$ cat config.mk
export PLATFORM = asap7
export DESIGN_NAME = serial_subtractor
export DESIGN_NICKNAME = d
export VERILOG_FILES = /design/src/rtl/serial_subtractor.sv
export SDC_FILE = /design/constraint.sdc
export NUM_CORES = 1
export LEC_CHECK = 0
export ABC_AREA = 1
export BUFFER_PORTS_ARGS = -buffer_cell BUFx4_ASAP7_75t_R
export CORE_MARGIN = 1
export CORE_UTILIZATION = 35
export CORNER = TC
export CTS_BUF_LIST = BUFx16f_ASAP7_75t_R
export CTS_CLUSTER_DIAMETER = 30
export DETAILED_ROUTE_END_ITERATION = 8
export GPL_TIMING_DRIVEN = 0
export PLACE_DENSITY = 0.53
export SYNTH_ARGS = -nofsm -noshare
export SYNTH_HDL_FRONTEND = slang
export SYNTH_SLANG_ARGS = --single-unit
export TNS_END_PERCENT = 5
$ cat constraint.sdc
# times in ps, capacitances in fF
create_clock -name clk -period 370 [get_ports clk]
set_input_delay 18.5 -clock clk [delete_from_list [all_inputs] [get_ports clk]]
set_output_delay 18.5 -clock clk [all_outputs]
set_load 1 [all_outputs]
$ cat src/rtl/serial_subtractor.sv
// Bit-serial subtractor: computes a - b one bit per clock, LSB first, with a single
// full-subtractor cell and a borrow flip-flop behind a start/done handshake.
module serial_subtractor #(
    parameter int WIDTH = 8
) (
    input  logic             clk,
    input  logic             rst,
    input  logic             start,
    input  logic [WIDTH-1:0] a,
    input  logic [WIDTH-1:0] b,
    output logic             busy,
    output logic             done,
    output logic [WIDTH-1:0] diff,
    output logic             borrow,
    output logic             ovf
);

    localparam int CW = $clog2(WIDTH);
    localparam logic [CW-1:0] LAST = CW'(WIDTH - 1);

    typedef enum logic [1:0] {
        IDLE,
        SHIFT,
        DONE
    } state_t;

    state_t state, state_next;

    logic [WIDTH-1:0] a_sh, b_sh;
    logic [WIDTH-2:0] res_sh;
    logic [WIDTH-1:0] res_cat;
    logic [CW-1:0]    cnt;
    logic             br;
    logic             x, y, d, br_next, last_bit;

    // res_sh keeps only the WIDTH-1 bits already produced; the current bit
    // completes the word in res_cat, so no result bit is ever discarded.
    always_comb begin
        x        = a_sh[0];
        y        = b_sh[0];
        d        = x ^ y ^ br;
        br_next  = (~x & y) | (~(x ^ y) & br);
        res_cat  = {d, res_sh};
        last_bit = (cnt == LAST);
    end

    always_comb begin
        state_next = state;
        case (state)
            IDLE:    if (start) state_next = SHIFT;
            SHIFT:   if (last_bit) state_next = DONE;
            DONE:    state_next = IDLE;
            default: state_next = IDLE;
        endcase
    end

    always_ff @(posedge clk) begin
        if (rst) begin
            state <= IDLE;
            busy  <= 1'b0;
            done  <= 1'b0;
        end else begin
            state <= state_next;
            busy  <= (state_next == SHIFT);
            done  <= (state_next == DONE);
        end
    end

    always_ff @(posedge clk) begin
        if (rst) begin
            a_sh   <= '0;
            b_sh   <= '0;
            res_sh <= '0;
            br     <= 1'b0;
            cnt    <= '0;
            diff   <= '0;
            borrow <= 1'b0;
            ovf    <= 1'b0;
        end else begin
            case (state)
                IDLE: begin
                    if (start) begin
                        a_sh <= a;
                        b_sh <= b;
                        br   <= 1'b0;
                        cnt  <= '0;
                    end
                end
                SHIFT: begin
                    a_sh   <= a_sh >> 1;
                    b_sh   <= b_sh >> 1;
                    res_sh <= res_cat[WIDTH-1:1];
                    br     <= br_next;
                    cnt    <= cnt + 1'b1;
                    // On the last bit x and y are the operand sign bits.
                    if (last_bit) begin
                        diff   <= res_cat;
                        borrow <= br_next;
                        ovf    <= (x ^ y) & (d ^ x);
                    end
                end
                default: ;
            endcase
        end
    end

endmodule

* Word level (Yosys, flattened, before mapping) *
Index checks and enable logic that the tools add are counted.

storage, ports and cells
  output and inout port bits = 12
  flip-flop bits (word level) = 41
  word-level logic and storage cells = 41

operators by class
  bitwise logic cells = 9
  equal/unequal tests = 5
  reduce and logical (&&, ||, !) cells = 4
  multiplexer cells = 11
  add/subtract/negate cells = 1

operators by type and width
  cell                                                             count
  8-bit case mux with 2 select lines                               2
  8-bit two-way mux                                                2
  3-bit case mux with 2 select lines                               1
  2-bit by 1-bit == test with 1-bit output, second input constant  2
  2-bit two-way mux                                                2
  2-bit case mux with 2 select lines                               1
  2-bit AND reduction                                              2
  3-bit by 1-bit adder with 3-bit output, second input constant    1
  1-bit bitwise AND                                                3
  3-bit == test, second input constant                             1
  3-bit two-way mux                                                1
  1-bit bitwise XOR                                                3
  2-bit == test, second input constant                             1
  2-bit zero test                                                  1
  2-bit inequality test, second input constant                     1
  1-bit inverter                                                   2
  1-bit case mux with 2 select lines                               1
  2-bit nonzero test                                               1
  1-bit two-way mux                                                1
  1-bit OR                                                         1

* Longest topological paths before layout *
Gate-level depths: netlist of the first run.

  depth after elaboration = 5
  depth in mapped cells = 6

* Least setup slack after synthesis of the first run *
OpenSTA, ideal clock, no wires.

  kind = register to register
  start = register, netlist name done
  end = register cnt[2]
  arrival = 189.8 ps
  path buffers = 1
  required time = 349.9 ps
  cell stages (with the launch flop) = 6
  slack = 160.1 ps
  library setup time = 20.1 ps
  path through = DFFHQNx1 > INVx4 > NOR2x2 > NAND2x2 > BUFx6f > AND3x2

RTL lines
  what                  line  source
  to (signal assigned)  94    cnt <= cnt + 1'b1;
  to (decl)             32    logic [CW-1:0] cnt;

==> results by group, run 1 <==
Placement
  – Number of buffers added on ports: 29
  – Placed inst area: 33.2 µm²
  – RD Place Congestion: 0.534
  – Hpwl dp: 350 µm

STA
  – Setup_tns: 0 ps
  – Final slew viol count: 0
  – Final Hold Viols: 0
  – Skew final: 2.45 ps
  – Worst Max-Slew Pin Slew: 77.8 ps
  – Fmax: 4.55 GHz
  – Minimum clock period: 220 ps
  – RSZ-0062 raised after global routing: false
  – Final setup viols: 0
  – Crit share post-route: 0.594
  – Slew Limit Headroom: 0.757

Yosys
  – Leading area contributor after synthesis: DFFHQNx1
  – Area contributors post-synth: DFFHQNx1 (40%), AOI21x1 (15%), NAND2x1 (11%)
  – Ys flop type: DFFHQNx1
  – Register area share after synthesis: 0.401
  – Net Count, Synth: 245
  – Mapped Avg Cell Area: 0.126 µm²
  – Most frequent cell after synthesis: DFFHQNx1
  – Post-synthesis cell area: 28.3 µm²
  – Area share of the largest cell type after synthesis: 0.401
  – Mapped Cells: 225
  – Syn. warnings: 1
  – Number of synthesized register bits: 39
  – FFs w/ async S/R, synth: 0
  – Synth cell types: 22
  – Most common library cells after synthesis: DFFHQNx1 (39), INVx1 (38), AOI21x1 (37), NAND2x1 (37), OA21x2 (22)

Cells and area
  – Nets@finish: 281
  – Area Growth Syn to Fin: 23.5%
  – Diode count: 0
  – Final design utilization: 0.438
  – Design Area, Final: 35.0 µm²
  – Fraction of layout cells with a size suffix above 1: 0.313

Clock network
  – CTS H-Tree Depth: 2
  – Clock Tree Root: BUFx16f
  – Clock latency on the worst-skew pair: 40 ps
  – Clock Sinks: 39
  – CTS resizes: 0
  – TritonCTS clock tree: done
  – Post-CTS Hold Buffers: 0
  – Clock transition at path regs: 10 ps
  – Clock tree buffer depth: 2
  – Setup bufs post-CTS: 0
  – Inserted Clock Buffers: 5

Global route
  – Total Routing Usage GR: 0.0546
  – First-pass GRT wire length: 829 µm
  – Largest net degree at the start of global routing: 12
  – Gr ovfl total: 0
  – Vias in the first global route: 1855

Setup path
  – RR Startpoint: done
  – Crit path arrival time: 248 ps
  – Startpoint types: flip-flop
  – Crit path kind: reg2reg
  – CP Launch Point: done
  – Required time of the critical path: 398 ps
  – Maximum fanout along the worst path: 10
  – Crit. End Element: flip-flop

Die
  – I/O pin count: 31
  – Rows: 33
  – Die ar.: 121 µm²
  – Starting density of the core: 0.355
  – Core Box Area: 79.9 µm²
  – Die span in x: 11.0 µm
  – Die height: 11.0 µm

Hold path
  – Hold path start: b[1]
  – Hold/Removal Path Class: in2reg

Run
  – Max Cap Viol: 0

Route
  – Initial DRC Count: 26
  – Vias per std cell: 5.42
  – Wire per inst: 1.47 µm
  – Post-Route WL: 481 µm
  – Drt drc: 0
  – Drt first pass iters: 3
  – Final antenna-violating net count: 0
  – Via count: 1778

Pwr
  – Combinational share of power: 0.131
  – P per Cell Area: 9340 nW/µm²
  – Switching share of power: 0.241
  – Sequential Power Share: 0.421
  – Switching power: 78.9 µW
  – Leak: 0.0319 µW
  – Maximum VDD drop: 2.46 mV
  – Power share of the clock group: 0.448
  – Pint: 248 µW
  – Power, Total: 327 µW

Status
  – Outcome: finished, final reports clean
[routing by layer]
metal / global-route usage / wire, µm
M7: 0 / 0
M6: 0 / 0
M5: 0.0192 / 15
M4: 0.0225 / 32
M3: 0.106 / 229
M2: 0.119 / 204
[per-stage QoR]
| step | hold slack, ps | setup slack, ps | std cells |
|---|---|---|---|
| 2_1_floorplan | 27.2 | 160 | 225 |
| 3_3_place_gp | 52.5 | 144 | 320 |
| 3_5_place_dp | 52.5 | 144 | 320 |
| 4_1_cts | 8.77 | 149 | 328 |
| 5_1_grt | 8.90 | 142 | 328 |
| 6_report | 10.1 | 150 | 328 |
[power by group through the flow]
stage	Clock, µW	Sequential, µW	Combinational [µW]
finish	146	138	42.8
global route	154	138	45.5
CTS	149	138	43.3
detailed placement	0	141	43.2
global placement	0	141	43.2
floorplan	0	140	33.8
[sequential cells by signal, indices dropped and copies added, names as in the netlist]
register	count
a_sh	8
b_sh	8
diff	8
res_sh	7
cnt	3
borrow	1
br	1
done	1
ovf	1
state	1
[final cells by class]
type                    count  area [µm²]
clock inverters             3       0.160
plain buffers              10        1.09
clock buffers               5        1.60
flip-flops and latches     39        11.4
multi-input cells         136        14.0
repair buffers             29        2.96
fillers                   414        44.9
well taps                  66        1.92
inverters                  40        1.87
[worst max-delay path, stage by stage, from the launching register on]
cell	delay [ps]
DFFHQNx1	79
OAI21x1	50
BUFx6f	37
AO21x1	27
AOI21x1	13
[cell families (layout without fill, tap and decap cells)]
kind of cell	after synthesis	after routing	share of synthesized area
compound gates	70	70	0.271
simple gates	65	65	0.217
buf+inv	50	87	0.104
flops	39	39	0.401
fa+ha+maj	1	1	0.00720
[placed cells by master, fill, tap and decap left out, types with 2 or more instances in the layout]
cell / synthesis / layout
OA21x2: 22 / 22
AO21x1: 8 / 8
BUFx6f: 4 / 4
NAND2x1: 37 / 37
BUFx3: 2 / 2
NOR2x1: 14 / 14
BUFx16f: 0 / 5
NOR2x2: 3 / 3
BUFx4: 0 / 29
INVx2: 0 / 2
NAND2x2: 2 / 2
BUFx2: 3 / 3
AND2x2: 6 / 6
INVx1: 38 / 39
DFFHQNx1: 39 / 39
OAI21x1: 2 / 2
AOI21x1: 37 / 37
[path summary, 6_finish.rpt]
check	end	slack [ps]	depth (start not counted)
worst min register to register	a_sh[3]	66	2
worst max register to register	a_sh[5]	150	4
worst max-delay path	a_sh[5]	150	4
worst min-delay path	b_sh[1]	10	3
Power figures use the tool's default switching activity.
==> run 2, diff against run 1 <==
Settings changed: PLACE_DENSITY 0.53 to 0.55.
Clock period 370 ps to 200 ps, I/O delays scaled along.
==> results by group, run 2 (same netlist as run 1, synthesis figures left out) <==
STA
  – Final Hold Viols: 0
  – Skew final: 2.06 ps
  – Minimum clock period: 203 ps
  – Final setup viols: 5
  – Crit share post-route: 1.01
  – Fmax: 4.94 GHz
  – Worst Max-Slew Pin Slew: 69.5 ps
  – Final slew viol count: 0
  – Final WS setup: -2.55 ps
  – RSZ-0062 raised after global routing: true
  – Slew Limit Headroom: 0.783

Pwr
  – P per Cell Area: 16900 nW/µm²
  – Leak: 0.0340 µW
  – Maximum VDD drop: 5.16 mV

Setup path
  – R2R depth: 5
  – R2r setup slk: -3 ps
  – Crit path arrival time: 230 ps
  – Required time of the critical path: 227 ps
  – CP cell instances: INVx6, OAI21x1, BUFx6f, AO21x1, AOI21x1
  – Max stage delay on crit path: 74 ps
  – Maximum fanout along the worst path: 10
  – Crit path kind: reg2reg
  – WP depth: 5
  – Startpoint types: flip-flop
  – Slowest CP cell: DFFHQNx2
  – Worst path bufs/invs: 2
  – Crit. End Element: flip-flop
  – Top Family by Delay on Critical Path: flip-flops

Die
  – Die ar.: 121 µm²
  – Core Box Area: 79.9 µm²
  – Starting density of the core: 0.355
  – Die span in x: 11.0 µm
  – I/O pin count: 31
  – Rows: 33
  – Die height: 11.0 µm

Placement
  – Hpwl dp: 352 µm
  – Placed inst area: 33.3 µm²
  – Number of buffers added on ports: 29
  – Post-Place Worst Slack: -17.9 ps
  – RD Place Congestion: 0.525

Clock network
  – Inserted Clock Buffers: 5
  – Clock Tree Root: BUFx16f
  – Clock transition at path regs: 11 ps
  – CTS H-Tree Depth: 2
  – Clock latency on the worst-skew pair: 39 ps
  – Clock tree buffer depth: 2
  – Clock Sinks: 39
  – TritonCTS clock tree: done

Cells and area
  – Fillers: 433
  – Most frequent cells in the layout: AOI21x1 (37), INVx1 (36), NAND2x1 (36), DFFHQNx1 (36), BUFx4 (29)
  – Area Growth Syn to Fin: 28.7%
  – Nets@finish: 293
  – Most common cell after layout, fill and taps aside: AOI21x1
  – Biggest regs: a_sh x8, b_sh x8, diff x8
  – Design Area, Final: 36.5 µm²
  – Final design utilization: 0.457
  – Fraction of layout cells with a size suffix above 1: 0.372
  – Diode count: 0

Status
  – Failing checks: negative setup slack
  – Outcome: finished with violations

Route
  – Via count: 1846
  – Drt first pass iters: 2
  – Final antenna-violating net count: 0
  – Drt drc: 0
  – Initial DRC Count: 28
  – Wire per inst: 1.44 µm
  – Post-Route WL: 489 µm
  – Vias per std cell: 5.43

Global route
  – Gr ovfl total: 0
  – Vias in the first global route: 1811
  – Most Used Layer, Global Route: M2
  – GR Util M4: 0.0178
  – First-pass GRT wire length: 823 µm
  – Global Route M2 Usage: 0.121
  – Largest net degree at the start of global routing: 13
  – GR Layer Usage M3: 0.106
  – Total Routing Usage GR: 0.0535

Hold path
  – Hold/Removal Path Class: in2reg
  – Worst hold path depth: 3

Run
  – Max Cap Viol: 0
run 2: final timing paths:
| path | start | to |
|---|---|---|
| setup / recovery | state[0] | a_sh[6] |
| hold / removal | b[1] | b_sh[1] |
| setup reg to reg | state[0] | a_sh[6] |
| hold reg to reg | a_sh[6] | a_sh[6] |
run 2: routing by layer:
metal,wire (µm),vias up
M3,233,58
M4,29,16
M2,216,978
M1,-,794
M6,0,0
M5,9,0
M7,0,-
run 2: layout make-up:
| class | instances | area [µm²] | share of cell area |
|---|---|---|---|
| Buffer | 10 | 1.14 | 0.0312 |
| Clock buffer | 5 | 1.60 | 0.0440 |
| Clock inverter | 3 | 0.190 | 0.00520 |
| Inverter | 40 | 1.90 | 0.0520 |
| Multi-Input combinational cell | 137 | 14.3 | 0.393 |
| Sequential cell | 39 | 11.4 | 0.313 |
| Tap cell | 66 | 1.92 | 0.0528 |
| Timing Repair Buffer | 40 | 3.98 | 0.109 |
run 2: repair_timing:
action,4_1_cts,5_1_grt
setup endpoints to repair,34,32
pin swaps,6,9
gates cloned,0,2
hold buffers,0,3
setup buffers,5,2
gates resized for setup,1,10
hold endpoints to repair,0,3
run 2: worst reg2reg max path: cells and delay by family (launching register included):
kind            cells  stage delay (ps)
compound gates      3               65
buf+inv             2               52
flops               1               74
run 2: report_power, final:
part	internal, µW	total [µW]	leakage [µW]	switching [µW]
clock network	177	274	0.00274	96.7
registers	248	255	0.00885	7.56
logic	40.8	86.3	0.0224	45.5
total	465	615	0.0340	150
run 2: per-stage QoR:
stage               total power (µW)  TNS [ps]  hold slack [ps]  std cells
finish                           615     -9.77             1.11        340
global route                     633      -106            0.694        340
CTS                              617     -35.7           0.0932        333
detailed placement               340      -364             44.4        320
global placement                 340      -372             44.0        320
floorplan                        322     -19.9             18.7        225
==> run 3, diff against run 2 <==
Settings changed: BUFFER_PORTS_ARGS -buffer_cell BUFx4_ASAP7_75t_R to default, DONT_BUFFER_PORTS from default to 1, PLACE_DENSITY 0.55 to 0.59.
Clock period 200 ps to 210 ps, I/O delays scaled along.
==> results by group, run 3 (same netlist as run 1, synthesis figures left out) <==
Route
  – Initial DRC Count: 37
  – Drt first pass iters: 2
  – Via count: 1828
  – Vias per std cell: 5.46
  – Final antenna-violating net count: 0
  – Wire per inst: 1.48 µm
  – Drt drc: 0
  – Post-Route WL: 495 µm

Cells and area
  – Fraction of layout cells with a size suffix above 1: 0.342
  – Most common cell after layout, fill and taps aside: INVx1
  – Diode count: 0
  – Biggest regs: a_sh x8, b_sh x8, diff x8
  – Nets@finish: 288
  – Area Growth Syn to Fin: 24.0%
  – Most frequent cells in the layout: INVx1 (38), NAND2x1 (37), AOI21x1 (37), DFFHQNx1 (37), BUFx2 (33)

Clock network
  – TritonCTS clock tree: done
  – Clock transition at path regs: 11 ps
  – Inserted Clock Buffers: 5
  – Clock latency on the worst-skew pair: 41 ps
  – Clock Sinks: 39
  – CTS H-Tree Depth: 2
  – Clock tree buffer depth: 2
  – Clock Tree Root: BUFx16f

STA
  – Final WS setup: 4.34 ps
  – RSZ-0062 raised after global routing: true
  – Worst Max-Slew Pin Slew: 68.3 ps
  – Fmax: 4.86 GHz
  – Slew Limit Headroom: 0.787
  – Final Hold Viols: 0
  – Final slew viol count: 0
  – Crit share post-route: 0.979
  – Skew final: 2.95 ps
  – Final setup viols: 0
  – Minimum clock period: 206 ps

Setup path
  – Worst path bufs/invs: 2
  – R2R depth: 5
  – Slowest CP cell: DFFHQNx2
  – Crit. End Element: flip-flop
  – Crit path kind: reg2reg
  – Top Family by Delay on Critical Path: flip-flops
  – Startpoint types: flip-flop
  – RR Endpoint: res_sh[4]
  – Required time of the critical path: 238 ps
  – R2r setup slk: 4 ps
  – CP cell instances: INVx4, NOR2x2, BUFx4f, OA21x2, OA21x2
  – Maximum fanout along the worst path: 10
  – RR Startpoint: done
  – Crit path arrival time: 234 ps
  – Max stage delay on crit path: 73 ps
  – Worst path most repeated cell: OA21x2

Pwr
  – Maximum VDD drop: 6.04 mV
  – Power, Total: 618 µW
  – P per Cell Area: 17600 nW/µm²
  – Leak: 0.0308 µW

Hold path
  – Hold/Removal Path Class: in2reg
  – Endpoint, Worst Hold: cnt[2]
  – Worst hold path depth: 3
  – Hold path start: start

Global route
  – Largest net degree at the start of global routing: 14
  – First-pass GRT wire length: 829 µm
  – Gr ovfl total: 0
  – Total Routing Usage GR: 0.0534
  – Vias in the first global route: 1844

Run
  – Max Cap Viol: 0

Die
  – Die height: 11.0 µm
  – Die ar.: 121 µm²
  – Core Box Area: 79.9 µm²
  – Starting density of the core: 0.355
  – Die span in x: 11.0 µm
  – Rows: 33
  – I/O pin count: 31

Placement
  – RD Place Congestion: 0.519
  – Post-Place Worst Slack: -16.2 ps
  – Number of buffers added on ports: 0
  – Hpwl dp: 346 µm

Status
  – Outcome: finished, final reports clean
==> run 3: worst max-delay path by stage <==
stage / from / to / cells past startpoint
finish: done / res_sh[4] / 5
global route: done / cnt[2] / 5
CTS: done / cnt[2] / 5
detailed placement: done / a_sh[6] / 4
global placement: done / a_sh[5] / 4
floorplan: done / cnt[2] / 5
==> run 3: timing repair <==
action,4_1_cts,5_1_grt
endpoints found under the setup margin,31,27
pin swaps,1,4
resized for setup,2,3
endpoints found under the hold margin,16,0
setup buffers,3,1
hold buffers,30,0
cloned,0,2
==> run 3: final cells by class <==
type,instances,area (µm²)
Inverter,40,1.87
Tap cell,66,1.92
Sequential cell,39,11.4
Timing Repair Buffer,36,2.70
Multi-Input combinational cell,136,14.1
Clock inverter,2,0.146
Clock buffer,6,1.92
Fill cell,407,44.7
Buffer,10,1.11
==> run 3: power breakdown <==
part	switching [µW]	total, µW	internal (µW)
logic	43.2	79.0	35.8
registers	7.03	243	236
clock network	96.5	297	200
total	147	618	472
==> run 3: worst register-to-register path: stages (launching register included) <==
cell	delay [ps]
DFFHQNx2	73
INVx4	15
NOR2x2	23
BUFx4f	35
OA21x2	27
OA21x2	21
==> run 3: layer usage <==
layer | global-route usage | vias to the layer above | wire length (µm)
M1 | - | 782 | -
M5 | 0.0144 | 0 | 14
M3 | 0.106 | 61 | 234
M7 | 0 | - | 0
M2 | 0.118 | 967 | 214
M6 | 0 | 0 | 0
M4 | 0.0212 | 18 | 30
==> run 3: stage by stage <==
step           TNS (ps)  instance area (µm²)  hold WS (ps)   util  std cells
2_1_floorplan         0                 28.3          19.2      -        225
3_3_place_gp       -293                 30.3          19.8  0.379        291
3_5_place_dp       -311                 30.3          20.2  0.379        291
4_1_cts           -7.53                 34.8          2.09  0.436        332
5_1_grt           -24.5                 35.1          1.12  0.440        335
6_report              0                 35.1          1.03  0.440        335
